File: src/rtl/cordic_asin_arb.sv
// rtl/cordic_asin_arb.sv - round-robin arbiter sharing one arcsin/arccos CORDIC pipeline
//
// Ports:
//   clk, rst_n                                   clock (rising edge), asynchronous active-low reset
//   req_vaild, req_data, req_ready               per-requester signed Q16.16 operand and accept
//   rsp_vaild, rsp_arcsin, rsp_arccos, rsp_err   per-requester held result (degrees, Q16.16)
//   rsp_ready                                    per-requester result consume
//   cordic_data, cordic_vaild                    registered issue to the shared CORDIC unit
//   cordic_arcsin, cordic_arccos, cordic_post_vaild  CORDIC results, LATENCY cycles after issue
//   sync_err                                     sticky tag/result misalignment flag
// Optional feature: define CORDIC_ARB_RANGE_CHECK_EN to clamp operands to +/-1.0 before
// issue and flag the clamped result with rsp_err; otherwise rsp_err is always 0.

module cordic_asin_arb #(
    parameter int NUM_REQ = 4,
    parameter int LATENCY = 18
) (
    input  logic                    clk,
    input  logic                    rst_n,
    input  logic [NUM_REQ-1:0]      req_vaild,
    input  logic [32*NUM_REQ-1:0]   req_data,
    output logic [NUM_REQ-1:0]      req_ready,
    output logic [NUM_REQ-1:0]      rsp_vaild,
    output logic [32*NUM_REQ-1:0]   rsp_arcsin,
    output logic [32*NUM_REQ-1:0]   rsp_arccos,
    output logic [NUM_REQ-1:0]      rsp_err,
    input  logic [NUM_REQ-1:0]      rsp_ready,
    output logic [31:0]             cordic_data,
    output logic                    cordic_vaild,
    input  logic [31:0]             cordic_arcsin,
    input  logic [31:0]             cordic_arccos,
    input  logic                    cordic_post_vaild,
    output logic                    sync_err
);

    localparam int IW = $clog2(NUM_REQ);
    localparam logic [IW:0]   NREQ_W  = (IW+1)'(NUM_REQ);
    localparam logic [IW-1:0] LAST_ID = IW'(NUM_REQ - 1);
`ifdef CORDIC_ARB_RANGE_CHECK_EN
    localparam logic signed [31:0] ONE_Q16 = 32'sd65536;
`endif

    logic [NUM_REQ-1:0] busy;
    logic [NUM_REQ-1:0] rsp_hs;
    logic [NUM_REQ-1:0] eligible;
    logic [IW-1:0]      ptr;
    logic [IW-1:0]      grant_id;
    logic [IW:0]        idx;
    logic               grant;

    logic [31:0]        sel_data;
    logic [31:0]        issue_data_d;
    logic               sel_err;
    logic [IW-1:0]      issue_id;
    logic               issue_err;

    // Tag pipe travels beside the CORDIC unit so its tail lines up with cordic_post_vaild.
    logic               tag_v   [LATENCY];
    logic [IW-1:0]      tag_id  [LATENCY];
    logic               tag_err [LATENCY];
    logic               tail_v;
    logic [IW-1:0]      tail_id;
    logic               tail_err;

    assign tail_v   = tag_v[LATENCY-1];
    assign tail_id  = tag_id[LATENCY-1];
    assign tail_err = tag_err[LATENCY-1];

    // Round-robin grant starting at ptr.
    always_comb begin
        rsp_hs   = rsp_vaild & rsp_ready;
        // A requester whose result is consumed this cycle may be re-granted in the same cycle.
        eligible = req_vaild & (~busy | rsp_hs);
        grant    = 1'b0;
        grant_id = '0;
        idx      = '0;
        for (int k = 0; k < NUM_REQ; k++) begin
            idx = {1'b0, ptr} + (IW+1)'(k);
            if (idx >= NREQ_W) begin
                idx = idx - NREQ_W;
            end
            if (!grant && eligible[idx[IW-1:0]]) begin
                grant    = 1'b1;
                grant_id = idx[IW-1:0];
            end
        end
        req_ready           = '0;
        req_ready[grant_id] = grant;
    end

    // Operand of the granted requester, optionally clamped to [-1.0, +1.0].
    always_comb begin
        sel_data     = req_data[{grant_id, 5'd0} +: 32];
        issue_data_d = sel_data;
        sel_err      = 1'b0;
`ifdef CORDIC_ARB_RANGE_CHECK_EN
        if ($signed(sel_data) > ONE_Q16) begin
            issue_data_d = ONE_Q16;
            sel_err      = 1'b1;
        end else if ($signed(sel_data) < -ONE_Q16) begin
            issue_data_d = -ONE_Q16;
            sel_err      = 1'b1;
        end
`endif
    end

    always_ff @(posedge clk or negedge rst_n) begin
        if (!rst_n) begin
            busy         <= '0;
            ptr          <= '0;
            cordic_vaild <= 1'b0;
            cordic_data  <= '0;
            issue_id     <= '0;
            issue_err    <= 1'b0;
            rsp_vaild    <= '0;
            rsp_arcsin   <= '0;
            rsp_arccos   <= '0;
            rsp_err      <= '0;
            sync_err     <= 1'b0;
            for (int s = 0; s < LATENCY; s++) begin
                tag_v[s]   <= 1'b0;
                tag_id[s]  <= '0;
                tag_err[s] <= 1'b0;
            end
        end else begin
            cordic_vaild <= grant;
            cordic_data  <= grant ? issue_data_d : 32'd0;
            issue_id     <= grant ? grant_id : '0;
            issue_err    <= grant & sel_err;

            tag_v[0]   <= cordic_vaild;
            tag_id[0]  <= issue_id;
            tag_err[0] <= issue_err;
            for (int s = 1; s < LATENCY; s++) begin
                tag_v[s]   <= tag_v[s-1];
                tag_id[s]  <= tag_id[s-1];
                tag_err[s] <= tag_err[s-1];
            end

            // Set wins over clear so a same-cycle re-grant keeps busy high.
            busy <= (busy & ~rsp_hs) | req_ready;

            if (grant) begin
                ptr <= (grant_id == LAST_ID) ? '0 : grant_id + 1'b1;
            end

            rsp_vaild <= rsp_vaild & ~rsp_hs;
            if (tail_v && cordic_post_vaild) begin
                rsp_vaild[tail_id]                 <= 1'b1;
                rsp_arcsin[{tail_id, 5'd0} +: 32]  <= cordic_arcsin;
                rsp_arccos[{tail_id, 5'd0} +: 32]  <= cordic_arccos;
                rsp_err[tail_id]                   <= tail_err;
            end

            // Mismatch means the tag pipe and CORDIC unit disagree; the result is dropped.
            if (tail_v != cordic_post_vaild) begin
                sync_err <= 1'b1;
            end
        end
    end

endmodule
File: config.mk
export PLATFORM = ihp-sg13g2
export DESIGN_NAME = cordic_asin_arb
export DESIGN_NICKNAME = d
export VERILOG_FILES = /design/src/rtl/cordic_asin_arb.sv
export SDC_FILE = /design/constraint.sdc
export NUM_CORES = 1
export LEC_CHECK = 0
export BUFFER_PORTS_ARGS = -buffer_cell sg13g2_buf_2
export CORE_MARGIN = 20
export CORE_UTILIZATION = 50
export DETAILED_ROUTE_END_ITERATION = 8
export PLACE_DENSITY_LB_ADDON = 0.15
export SYNTH_ARGS = -nofsm -noshare
export SYNTH_HDL_FRONTEND = slang
export SYNTH_SLANG_ARGS = --single-unit
File: constraint.sdc
create_clock -name clk -period 3 [get_ports clk]
set_input_delay 0.15 -clock clk [delete_from_list [all_inputs] [get_ports clk]]
set_output_delay 0.15 -clock clk [all_outputs]
set_load 0.01 [all_outputs]
# [Word-level counts from Yosys, hierarchy flattened]
# Index checks and enable logic that the tools add are counted.
[totals] output_inout_bits=302 mem_bits_rw=0 rom_bits=0 memories=0 latch_bits=0 ff_bits=360 input_bits=203 word_cells=124
[op_classes] n_shift=4 eq_ne=2 n_reduce_logical=9 addsub=9 bitwise=12 mux=30 div_mod_pow=0 n_mul=0 magnitude_cmp=12
[ops] op="$bwmux W128" count=2
[ops] op="$shiftx A32 B9 Y128" count=2
[ops] op="$shift A32 B9 Y128 const A" count=1
[ops] op="$shiftx A128 B8 Y32" count=1
[ops] op="$mux W32" count=1
[ops] op="$and A4 B4 Y4" count=6
[ops] op="$mux W2" count=10
[ops] op="$lt A2 B3 Y1 const B" count=6
[ops] op="$not A4 Y4" count=3
[ops] op="$or A4 B4 Y4" count=3
[ops] op="$mux W1" count=10
[ops] op="$ge A3 B3 Y1 const B" count=3
[ops] op="$neg A7 Y9" count=1
[ops] op="$bmux W1 S2" count=4
[ops] op="$sub A2 B1 Y2 const B" count=4
[ops] op="$add A2 B2 Y3 const B" count=2
[ops] op="$logic_and A1 B1 Y1" count=6
[ops] op="$demux W1 S2" count=2
[ops] op="$ge A2 B1 Y1 const B" count=2
[ops] op="$mux W4" count=1
[ops] op="$add A2 B1 Y3 const B" count=1
[ops] op="$ge A2 B3 Y1 const B" count=1
[ops] op="$logic_not A1 Y1" count=3
[ops] op="$add A2 B1 Y2 const B" count=1
[ops] op="2 further kinds" count=2

# [Depth between registers and ports, before layout]
# Gate-level depths: netlist of run 1.
[logic_depth] word_depth=21 depth_mapped=10 ltp_nobuf=7

# [Worst setup path after synthesis of run 1]
# Ideal clock, no wire load.
[synth_path] path_kind="reg2reg" startpoint="register rsp_vaild[3]" endpoint="register ptr[1]" synth_period_minus_slack_ps=1224 path_stages_with_launch=10 path_buffers=3 required_ps=2879 setup_time_ps=121 path_slack_ps=1776 t_arrival_ps=1103 path_cell_list="dfrbpq_1 nand2_2 a21o_1 buf_4 and2_1 a221oi_1 buf_4 buf_8 nor2_1 or3_1"
[synth_via] elab_chain_len=17 elab_cells_between_ends=28 classes_between="add/sub: 1; eq/ne: 1; mux: 17; bitwise: 3; reduce/logical: 6"
[synth_rtl] item="start: declaration" line_no="23" source="output logic [NUM_REQ-1:0] rsp_vaild,"
[synth_rtl] item="start signal: assignment" line_no="147" source="rsp_vaild <= rsp_vaild & ~rsp_hs;"
[synth_rtl] item="$and A4 B4 Y4 *" line_no="71" source="rsp_hs = rsp_vaild & rsp_ready;"
[synth_rtl] item="$or A4 B4 Y4 *" line_no="73" source="eligible = req_vaild & (~busy | rsp_hs);"
[synth_rtl] item="$and A4 B4 Y4 *" line_no="73"
[synth_rtl] item="$bmux W1 S2" line_no="82" source="if (!grant && eligible[idx[IW-1:0]]) begin"
[synth_rtl] item="$mux W1 (implied by the code)" line_no="82"
[synth_rtl] item="$mux W1" line_no="82"
[synth_rtl] item="$logic_not A1 Y1" line_no="82"
[synth_rtl] item="$logic_and A1 B1 Y1" line_no="82"
[synth_rtl] item="$mux W1" line_no="82"
[synth_rtl] item="$logic_not A1 Y1" line_no="82"
[synth_rtl] item="$logic_and A1 B1 Y1" line_no="82"
[synth_rtl] item="$mux W1" line_no="82"
[synth_rtl] item="$logic_not A1 Y1" line_no="82"
[synth_rtl] item="$logic_and A1 B1 Y1" line_no="82"
[synth_rtl] item="$mux W2" line_no="82"
[synth_rtl] item="$add A2 B1 Y2 / $eq A2 B2 Y1 (equally long branches)" line_no="144" source="ptr <= (grant_id == LAST_ID) ? '0 : grant_id + 1'b1;"
[synth_rtl] item="$mux W2" line_no="144"
[synth_rtl] item="end signal: assignment" line_no="144"
[synth_rtl] item="end: declaration" line_no="46" source="logic [IW-1:0] ptr;"
# Every way passes the cells marked *; elsewhere a longest branch is shown, timed or not. The select of a mux whose other input is x is not followed.
# A chain may end at the register's enable or synchronous reset.

# [Worst setup path in the final report of run 1]
[layout_path] startpoint="register rsp_vaild[1]" endpoint="output req_ready[2]"
[layout_via] elab_chain_len=20 elab_cells_between_ends=31 classes_between="order compare: 2; mux: 18; bitwise: 4; reduce/logical: 7"
[layout_rtl] item="$and A4 B4 Y4 *" line_no="71"
[layout_rtl] item="$or A4 B4 Y4 *" line_no="73"
[layout_rtl] item="$and A4 B4 Y4 *" line_no="73"
[layout_rtl] item="$bmux W1 S2" line_no="82"
[layout_rtl] item="$mux W1 (implied by the code)" line_no="82"
[layout_rtl] item="$mux W1" line_no="82"
[layout_rtl] item="$logic_not A1 Y1" line_no="82"
[layout_rtl] item="$logic_and A1 B1 Y1" line_no="82"
[layout_rtl] item="[4 not listed]"
[layout_rtl] item="$logic_not A1 Y1" line_no="82"
[layout_rtl] item="$logic_and A1 B1 Y1" line_no="82"
[layout_rtl] item="$mux W2" line_no="82"
[layout_rtl] item="$lt A2 B3 Y1 (implied by the code) / $ge A2 B1 Y1 (equally long branches)" line_no="88" source="req_ready[grant_id] = grant;"
[layout_rtl] item="$logic_and A1 B1 Y1 (implied by the code)" line_no="88"
[layout_rtl] item="$mux W1 (implied by the code)" line_no="88"
[layout_rtl] item="$demux W1 S2" line_no="88"
[layout_rtl] item="$and A4 B4 Y4 (no line) *"
[layout_rtl] item="end: declaration" line_no="22" source="output logic [NUM_REQ-1:0] req_ready,"
# Marked as above.

==> key figures, run 1 <==
Run status
  – Outcome: finished, final reports clean

Synthesis
  – Cells after Synth: 1,029
  – Area fraction of the dominant cell type after synthesis: between 60% and 70%
  – Top FF cell, synth: dfrbpq_1
  – Synth cell count leaders: dfrbpq_1 (360), mux2_1 (256), inv_1 (109)
  – Most common cell in the netlist: dfrbpq_1
  – Mapped Nets: 1,232
  – Total of warnings raised by yosys: 1
  – Synthesized area: 26,200 um2
  – Yosys cell types: 26
  – Top cells by area, synth: dfrbpq_1 (67%), mux2_1 (18%), a221oi_1 (3.6%), inv_1 (2.3%), or3_1 (1.6%)
  – Post-synth top area cell: dfrbpq_1
  – Post-Synthesis Mean Instance Area: 25.5 um2
  – Sequential cell area fraction in the yosys report: between 60% and 70%
  – Flops & latches, synth: 360

Worst setup path
  – Reg2reg setup slack: 0.93 ns
  – Crit-path leading delay family: compound AO/OA/AOI/OAI gates
  – Critical Path Max Stage Delay: approximately 0.32 ns
  – Launch point of the worst reg-to-reg path: rsp_vaild[1]$_DFF_PN0_
  – Worst Path Max Fanout: 7
  – Crit path arrival time: just over 2 ns
  – Critical Path RT: 2.85 ns
  – Critical-path cell list: and2_2 > o21ai_1 > a22oi_1 > a22oi_1 > buf_1 > buf_1 > and2_1 > buf_2
  – CP Buf/Inv Count: 3
  – Element type at the critical path end: primary output
  – Reg-to-Reg End: cordic_data[11]$_DFF_PN0_
  – Crit path max-delay cell type: o21ai_1
  – Startpoint types: flip-flop
  – Reg2reg path depth: 9
  – Worst setup path category: reg2out

Routing
  – Post-route ant nets: 0
  – Drt total wl: between 60,000 and 70,000 um
  – Drt first pass iters: 5
  – Initial DRC count: 514
  – Post-route DRC: 0
  – Vias/cell: between 6 and 7
  – WL per Instance: around 37 um
  – Via count: ~10,000

Place
  – DP Wirelength: between 50,000 and 60,000 um
  – Gpl congestion: between 0.6 and 0.7
  – Port-buffer cells: about 500

Power
  – LEAKAGE: between 1000 and 1500 nW
  – Worst VDD drop: around 6 mV
  – Pwr dens: 530 nW/um2

Clock tree
  – Hold-fix buffers at CTS: 1
  – Clock Latency Late Sink: 0.32 ns
  – CTS sink count: 360
  – Post-CTS Resized: 0
  – Clock tree buffer depth: 3
  – Root cell of the clock tree: buf_8
  – CTS tree: done
  – Clk slew on worst S/H paths: 0.03 ns
  – CTS H-tree lvls: 3
  – CTS Buf Count: 54
  – Post CTS Setup Buffer Count: 0

Min path
  – Worst hold path endpoint: rsp_vaild[0]$_DFF_PN0_
  – Worst hold path class: in2reg
  – Hold Crit Start: rsp_ready[0]
  – Hold depth: 3

Floorplan
  – # Taps: 0
  – Die ar.: a little over 70,000 um2
  – I/O pin cnt: between 500 and 600
  – Core ar.: approximately 50,000 um2
  – Die Y: about 270 um
  – Initial Utilization: between 50% and 60%
  – Die Wd: about 270 um
  – Cell Rows: 59

Global routing
  – First-pass GRT wire length: roughly 90,000 um
  – Largest net degree at the start of global routing: 9
  – Congestion Overflow GR: 0
  – Initial antenna violation count: 0
  – Gr usage total: 11.0%
  – Number of global-route vias before repair: roughly 11,000

Layout
  – N_diodes: 0
  – Multi-input logic area: about 7200 um2
  – Sequential cell area: between 15,000 and 20,000 um2
  – Layout area overhead: 28.2%
  – Filler Cell Count: ~2,300
  – Layout cell share with drive strength beyond 1: between 30% and 40%
  – Fin nets: about 1,900
  – Final Util: around two thirds

STA
  – RSZ-0062 raised after global routing: no
  – Fmax achieved: 456 MHz
  – Relative slew slack: 75.3%
  – Final hold violation count: 0
  – Clock Skews: between 0.006 and 0.007 ns
  – Pins over their fanout limit: 0
  – # setup viols final: 0
  – Slew Limit Fails: 0
  – Period Utilization, post-route: between 70% and 80%
  – Setup TNS: 0 ns
  – Fin crit period: roughly 2.2 ns
  – Worst-margin pin slew: roughly 0.62 ns

Job
  – Max-cap check violation count: 0
[metal layers]
layer / track usage (%) / wire [um]
Metal2: 24.6 / 30100
Metal4: 0.125 / 1200
Metal5: 0 / 0
Metal3: 19.8 / 31500
[worst reg2reg max path: cells and delay by family (launching register included)]
family / cells / stage delay [ns]
buffers and inverters: 3 / 0.61
AO/OA/AOI/OAI: 5 / 1.05
AND/OR/NAND/NOR: 1 / 0.11
flip-flops: 1 / 0.18
[worst max path at each step]
stage | from | endpoint | slack, ns | cells after the start
floorplan | rsp_vaild[3]$_DFF_PN0_ | ptr[1]$_DFFE_PN0P_ | 1.78 | 9
global placement | rsp_ready[1] | cordic_data[12]$_DFF_PN0_ | 1.03 | 10
detailed placement | rsp_ready[1] | cordic_data[11]$_DFF_PN0_ | 0.93 | 10
CTS | rsp_vaild[1]$_DFF_PN0_ | req_ready[2] | 0.79 | 8
global route | rsp_vaild[1]$_DFF_PN0_ | req_ready[2] | 0.60 | 8
finish | rsp_vaild[1]$_DFF_PN0_ | req_ready[2] | 0.81 | 8
[area by class of cell]
cell class,count,share of cell area [%]
Timing Repair Buffer,661,17.1
Sequential cell,360,52.5
Multi-Input combinational cell,487,21.6
Inverter,109,1.77
Clock buffer,57,7.11
[state kept, by name, indices dropped and copies added, names as in the netlist, 4 cells and up]
| register | cells |
|---|---|
| tag_id | 34 |
| tag_v | 17 |
| busy | 4 |
| rsp_arcsin | 128 |
| rsp_err | 4 |
| rsp_arccos | 128 |
| cordic_data | 32 |
| rsp_vaild | 4 |
[stage by stage]
step / setup slack, ns / total power, mW / cell area [um2] / hold slack, ns / cells
3_5_place_dp: 0.928 / 14.0 / 31200 / 0.184 / 1616
5_1_grt: 0.596 / 18.4 / 33600 / 0.00625 / 1674
2_1_floorplan: 1.78 / 11.9 / 26200 / 0.184 / 1029
3_3_place_gp: 1.03 / 13.9 / 31200 / 0.184 / 1616
4_1_cts: 0.790 / 17.9 / 33600 / 0.0124 / 1674
6_report: 0.808 / 17.8 / 33600 / 0.0480 / 1674
[placed cells by master, fill, tap and decap left out]
cell,count
a21oi_2,4
nand3_1,2
buf_2,511
a22oi_1,4
nor3_1,34
nor2_1,8
buf_16,48
nor2b_1,8
buf_8,9
buf_1,149
inv_1,109
or2_1,3
nand3b_1,2
dfrbpq_1,360
nand4_1,1
and2_1,5
dlygate4sd3_1,1
a21o_1,3
and2_2,1
a221oi_1,65
a21oi_1,35
nand2b_1,5
or3_1,33
o21ai_1,12
mux2_1,256
nand2_1,4
nand2_2,2
[logic make-up (layout without fill, tap and decap cells)]
group / count (synthesis) / count (layout) / synth area share [%]
AND/OR/NAND/NOR: 108 / 108 / 4.17
AO/OA/AOI/OAI: 123 / 123 / 5.76
flip-flops: 360 / 360 / 67.3
multiplexers: 256 / 256 / 17.7
buffers and inverters: 182 / 827 / 5.06
[power by group]
| group | switching, mW | total, mW | internal, mW |
|---|---|---|---|
| sequential | 0.671 | 9.91 | 9.24 |
| clock | 1.34 | 3.87 | 2.53 |
| combinational | 1.98 | 4.01 | 2.04 |
| total | 3.98 | 17.8 | 13.8 |
No activity file was read; power rests on OpenSTA's default activity.
==> run 2: changes to the inputs <==
Settings changed: ABC_AREA set to 1, CORE_UTILIZATION 50 to 47.
Clock period 3 ns to 1.9 ns, I/O delays scaled along.
==> run 2 against run 1 <==
  * Via count up 18%
  * Final cell count grew 27%
  * Count of clock-buffer cells in the layout is the same
  * Largest power group unchanged
  * Cell area rose by 4.6%
  * Die area grew 8.0%
  * Worst hold slack lost 0.022 ns
  * Global-route usage fell by 0.44 points
  * First-iteration DRC count fell by 3.1%
  * Critical path depth increased by 5
  * Combinational power is 130% higher
==> key figures, run 2 <==
Synthesis
  – Area fraction of the dominant cell type after synthesis: 65.4% (-1.9 points)
  – Synth cell count leaders: dfrbpq_1 (360), nand2_1 (248), o21ai_1 (204)
  – Post-synth top area cell: dfrbpq_1
  – Yosys cell types: 23 (-12%)
  – Top cells by area, synth: dfrbpq_1 (65%), o21ai_1 (6.9%), nand2_1 (6.7%), nand3_1 (3.7%), nand2_2 (3.4%)
  – Flops & latches, synth: 360 (unchanged)
  – Cells after Synth: 1,391 (+35%)
  – Mapped Nets: 1,594 (+29%)
  – Sequential cell area fraction in the yosys report: 65.4% (-1.9 points)
  – Total of warnings raised by yosys: 1 (unchanged)
  – Synthesized area: 27,000 um2 (+2.8%)
  – Most common cell in the netlist: dfrbpq_1
  – Post-Synthesis Mean Instance Area: 19.4 um2 (-24%)
  – Top FF cell, synth: dfrbpq_1

Layout
  – Layout area overhead: 30.3%
  – Post-route cell area: 35,100 um2 (+4.6%)
  – Layout cell share with drive strength beyond 1: 35.0% (+0.68 points)
  – Final Util: 62.7% (-3.2 points)
  – N_diodes: 0 (unchanged)
  – Largest regs: rsp_arccos: 128 flops, rsp_arcsin: 128 flops, tag_id: 34 flops
  – Filler Cell Count: 2,804 (+23%)
  – Most common cell after layout, fill and taps aside: buf_2
  – Fin nets: 2,323 (+24%)
  – Commonest cells after routing, fill and taps aside: buf_2 (520), dfrbpq_1 (359), nand2_1 (248), o21ai_1 (204), buf_1 (184)

Place
  – Placement Cell Area: 31,900 um2 (+2.3%)
  – Gpl congestion: 0.623 (-1.7%)
  – DP Wirelength: 53,600 um (+4.4%)
  – Port-buffer cells: 504 (unchanged)

Floorplan
  – Die Y: 279 um (+3.9%)
  – # Taps: 0 (unchanged)
  – Die Wd: 279 um (+3.9%)
  – Die ar.: 78,100 um2 (+8.0%)
  – Core ar.: 56,000 um2 (+9.9%)
  – I/O pin cnt: 505 (unchanged)
  – Cell Rows: 62 (+5.1%)
  – Initial Utilization: 48.1% (-3.3 points)

Worst setup path
  – Crit path arrival time: 1.70 ns (-0.34 ns)
  – Element type at the critical path end: primary output
  – Startpoint types: flip-flop
  – Worst setup path category: reg2out
  – Worst Path Max Fanout: 7 (unchanged)
  – Critical Path RT: 1.80 ns (-1.05 ns)

Power
  – Worst VDD drop: 34.7 mV (+490%)
  – Final Power: 31.4 mW (+76%)
  – Pwr dens: 893 nW/um2 (+69%)
  – LEAKAGE: 1580 nW (+16%)

STA
  – Pins over their fanout limit: 0 (unchanged)
  – # setup viols final: 0 (unchanged)
  – Worst-margin pin slew: 0.384 ns (-0.235 ns)
  – Fin crit period: 1.79 ns
  – Final hold violation count: 0 (unchanged)
  – Slew Limit Fails: 0 (unchanged)
  – Relative slew slack: 84.7% (+9.4 points)
  – Fmax achieved: between 500 and 600 MHz
  – Clock Skews: 0.00765 ns (+0.00120 ns)
  – Period Utilization, post-route: a little over nine tenths
  – WHS: 0.0260 ns (-0.0220 ns)

Routing
  – Drt total wl: 66,100 um (+5.4%)
  – Via count: 12,030 (+18%)
  – Drt first pass iters: 4 (-1)
  – WL per Instance: 31.2 um (-17%)
  – Initial DRC count: 498 (-3.1%)
  – Post-route ant nets: 0 (unchanged)
  – Post-route DRC: 0 (unchanged)
  – Vias/cell: 5.67 (-6.6%)

Clock tree
  – Root cell of the clock tree: buf_8
  – Clk slew on worst S/H paths: 0.03 ns (about the same)
  – CTS Buf Count: 54 (unchanged)
  – Clock Latency Late Sink: 0.32 ns (about the same)
  – CTS sink count: 360 (unchanged)
  – CTS H-tree lvls: 3 (unchanged)
  – CTS tree: done
  – Clock tree buffer depth: 3 (unchanged)

Global routing
  – First-pass GRT wire length: 95,200 um (+5.5%)
  – Number of global-route vias before repair: 12,759 (+14%)
  – Gr usage total: 10.6% (-0.44 points)
  – Initial antenna violation count: 0 (unchanged)
  – Congestion Overflow GR: 0 (unchanged)
  – Largest net degree at the start of global routing: 9 (unchanged)

Min path
  – Worst hold path class: in2reg

Run status
  – Outcome: finished, final reports clean

Job
  – Max-cap check violation count: 0 (unchanged)
run 2: kinds of logic after synthesis:
family                 Yosys count  share of synthesized area, %
AO/OA/AOI/OAI                  269                          9.05
XOR/XNOR                         1                        0.0539
buffers and inverters          167                          6.42
flip-flops                     360                          65.4
AND/OR/NAND/NOR                594                          19.0
run 2: metrics by stage:
stage	setup TNS (ns)	std cells	setup slack, ns
finish	0	2121	0.106
CTS	0	2119	0.0490
global placement	0	2015	0.182
detailed placement	0	2015	0.102
global route	-0.0341	2121	-0.0341
floorplan	0	1391	0.529
run 2: timing repair:
action / in CTS / in global routing
endpoints found under the setup margin: 2 / 2
pin swaps: 0 / 2
hold buffers: 47 / 1
endpoints found under the hold margin: 114 / 2
gates resized for setup: 2 / 3
setup buffers: 0 / 1
run 2: routing by layer:
metal	global-route usage, %	wire [um]	vias up	part of all wire (%)
Metal3	18.2	31400	159	47
Metal4	0.243	1120	0	1.7
Metal1	-	-	6262	-
Metal2	24.4	33600	5609	51
Metal5	0	0	-	0
run 2: worst max-delay path, stage by stage (launching register included):
cell      delay, ns
dfrbpq_2       0.23
inv_8          0.04
buf_1          0.12
nand3_1        0.13
nand3_1        0.09
nand2_1        0.07
nand2_1        0.06
nand3_1        0.10
nand2_2        0.05
buf_4          0.12
buf_2          0.11
nand2_1        0.07
nor2_1         0.09
buf_2          0.11
run 2: worst paths after layout:
check	from	endpoint	slack, ns	cells after the start
min in group asynchronous	rst_n	ptr[0]$_DFFE_PN0P_	0.07	1
worst min register to register	issue_id[1]$_DFF_PN0_	tag_id[35]$_DFF_PN0_	0.19	0
worst max register to register	ptr[0]$_DFFE_PN0P_	cordic_data[7]$_DFF_PN0_	0.14	15
worst min-delay path	cordic_arcsin[3]	rsp_arcsin[99]$_DFFE_PN0P_	0.03	3
max in group asynchronous	rst_n	rsp_arccos[1]$_DFFE_PN0P_	1.13	4
worst max-delay path	ptr[0]$_DFFE_PN0P_	req_ready[0]	0.11	13
run 2: layout make-up:
type | instances | area [um2] | share of cell area [%]
flip-flops and latches | 360 | 17600 | 50.2
multi-input cells | 864 | 7590 | 21.6
repair buffers | 765 | 7090 | 20.2
clock buffers | 57 | 2390 | 6.80
inverters | 75 | 423 | 1.20
run 2: power by group:
group          internal, mW  switching, mW
Combinational          4.16           5.25
Sequential             14.7           1.12
Clock                  4.00           2.15
==> run 3: changes to the inputs <==
Settings changed: ABC_AREA 1 to unset, CORE_UTILIZATION 47 to 46.
==> run 3 against run 2 <==
  * Register-to-register slack better by 0.03 ns
  * Highest routed layer is now Metal5
  * Critical endpoint is now req_ready[2]
  * Flip-flop and latch count is the same
  * Fmax fell by 5.5%
  * Die area down 0.55%
  * Final cell count down 16%
  * Count of clock-buffer cells in the layout is the same
==> key figures, run 3 (same netlist as run 1, synthesis figures left out) <==
Clock tree
  – CTS tree: done
  – Clock Latency Late Sink: 0.32 ns (about the same)
  – Clk slew on worst S/H paths: 0.03 ns (about the same)
  – Clock tree buffer depth: 3 (unchanged)
  – CTS Buf Count: 54 (unchanged)
  – CTS H-tree lvls: 3 (unchanged)
  – CTS sink count: 360 (unchanged)
  – Root cell of the clock tree: buf_8

Place
  – DP Wirelength: 51,200 um (-4.5%)
  – Dpl cells: 1,635 (-19%)
  – Port-buffer cells: 504 (unchanged)
  – Gpl congestion: 0.620 (-0.45%)

Routing
  – Metal2 wire length: 31,900 um (-5.2%)
  – Vias/cell: 6.00 (+5.8%)
  – Via count: 10,734 (-11%)
  – Post-route ant nets: 0 (unchanged)
  – Initial DRC count: 571 (+15%)
  – Metal3 WL post-DR: 32,100 um (+2.1%)
  – Post-route DRC: 0 (unchanged)
  – Metal4 routed WL: 1040 um (-7.1%)
  – WL per Instance: 36.3 um (+17%)
  – Drt first pass iters: 4 (unchanged)
  – Drt total wl: 65,000 um (-1.7%)

STA
  – # setup viols final: 0 (unchanged)
  – RSZ-0062 raised after global routing: yes
  – Period Utilization, post-route: 99.9% (+5.5 points)
  – Relative slew slack: 84.0% (-0.69 points)
  – Fmax achieved: 527 MHz (-5.5%)
  – Pins over their fanout limit: 0 (unchanged)
  – Clock Skews: 0.0147 ns (+0.00704 ns)
  – Fin crit period: 1.90 ns (+0.104 ns)
  – Slew Limit Fails: 0 (unchanged)
  – Final hold violation count: 0 (unchanged)
  – Worst-margin pin slew: 0.401 ns (+0.0172 ns)

Global routing
  – Initial antenna violation count: 0 (unchanged)
  – Gr usage total: 10.5% (-0.051 points)
  – First-pass GRT wire length: 92,900 um (-2.4%)
  – Number of global-route vias before repair: 11,698 (-8.3%)
  – Largest net degree at the start of global routing: 9 (unchanged)
  – Congestion Overflow GR: 0 (unchanged)

Run status
  – Outcome: finished, final reports clean

Layout
  – Commonest cells after routing, fill and taps aside: buf_2 (534), dfrbpq_1 (360), mux2_1 (256), buf_1 (146), inv_1 (109)
  – Layout area overhead: 34.9%
  – Final non-filler cell total: 1,789 (-16%)
  – Multi-input logic area: 7250 um2 (-4.5%)
  – Layout cell share with drive strength beyond 1: 34.0% (-0.99 points)
  – N_diodes: 0 (unchanged)
  – Fin nets: 1,991 (-14%)
  – Filler Cell Count: 2,591 (-7.6%)
  – Most common cell after layout, fill and taps aside: buf_2
  – Sequential cell area: 17,600 um2 (about the same)
  – Largest regs: rsp_arccos: 128 flops, rsp_arcsin: 128 flops, tag_id: 34 flops
  – Final Util: 63.4% (+0.66 points)

Worst setup path
  – Crit path max-delay cell type: dlygate4sd3_1
  – Critical-path cell list: dlygate4sd3_1 > buf_2 > and2_2 > o21ai_1 > buf_1 > o21ai_1 > a221oi_1 > buf_2 > buf_2 > and2_2 > buf_2
  – Element type at the critical path end: primary output
  – Crit path arrival time: 1.80 ns (+0.10 ns)
  – Startpoint types: input pin
  – Worst Path Max Fanout: 8 (+1)
  – CP most frequent cell: buf_2
  – Critical Path Max Stage Delay: 0.38 ns (+0.15 ns)
  – Critical Path RT: 1.80 ns (about the same)
  – Worst setup path category: in2out

Floorplan
  – Die ar.: 77,700 um2 (-0.55%)
  – I/O pin cnt: 505 (unchanged)
  – Cell Rows: 62 (unchanged)
  – # Taps: 0 (unchanged)
  – Die Y: 279 um (-0.28%)
  – Core ar.: 55,800 um2 (-0.40%)
  – Initial Utilization: 47.0% (-1.1 points)
  – Die Wd: 279 um (-0.28%)

Job
  – Max-cap check violation count: 0 (unchanged)

Power
  – Worst VDD drop: 10.2 mV (-71%)
  – LEAKAGE: 1580 nW (+0.24%)
  – Pwr dens: 802 nW/um2 (-10%)

Min path
  – Worst hold path class: in2reg
==> run 3: final timing paths <==
kind	startpoint	endpoint	slack, ns	cells past startpoint
setup / recovery	rsp_ready[1]	req_ready[2]	0.002	11
hold / removal	cordic_post_vaild	rsp_vaild[1]$_DFF_PN0_	0.03	3
setup reg to reg	rsp_vaild[1]$_DFF_PN0_	cordic_data[15]$_DFF_PN0_	0.17	11
hold reg to reg	tag_v[13]$_DFF_PN0_	tag_v[12]$_DFF_PN0_	0.18	0
max in group asynchronous	rst_n	rsp_arccos[100]$_DFFE_PN0P_	1.12	4
min in group asynchronous	rst_n	rsp_arcsin[36]$_DFFE_PN0P_	0.25	2
==> run 3: cell type report <==
class                   instances  share of cell area, %
flip-flops and latches        360                   49.9
repair buffers                776                   21.2
multi-input cells             487                   20.5
clock buffers                  57                   6.76
inverters                     109                   1.68
==> run 3: power by group <==
group          switching, mW  internal (mW)  total, mW
Clock                   2.12           4.00       6.12
Combinational           3.17           3.41       6.58
Sequential              1.05           14.6       15.6
==> run 3: what timing repair did <==
action	CTS	global route
pin swaps	1	4
resized for setup	2	8
endpoints found under the setup margin	2	5
hold buffers	79	7
setup buffers	3	8
gates cloned	0	0
endpoints found under the hold margin	264	6
==> run 3: critical path: cells and delay by family <==
family	cells	cell delay, ns
buf+inv	6	0.99
simple gates	2	0.23
compound gates	3	0.47
==> run 3: metrics by stage <==
stage / instance area [um2] / worst slack [ns] / power, mW / setup TNS [ns] / hold WS, ns
6_report: 35400 / 0.00226 / 28.3 / 0 / 0.0326
5_1_grt: 35400 / -0.0992 / 29.4 / -0.144 / 0.000170
4_1_cts: 35200 / 0.00504 / 28.4 / 0 / 0.000477
3_5_place_dp: 31400 / 0.149 / 22.1 / 0 / 0.184
3_3_place_gp: 31400 / 0.285 / 22.0 / 0 / 0.184
2_1_floorplan: 26200 / 0.676 / 18.7 / 0 / 0.169
==> run 3: metal layers <==
metal / part of all wire [%] / GRT usage [%]
Metal5: 0.083 / 0
Metal4: 1.6 / 0.161
Metal3: 49 / 18.7
Metal2: 49 / 23.7
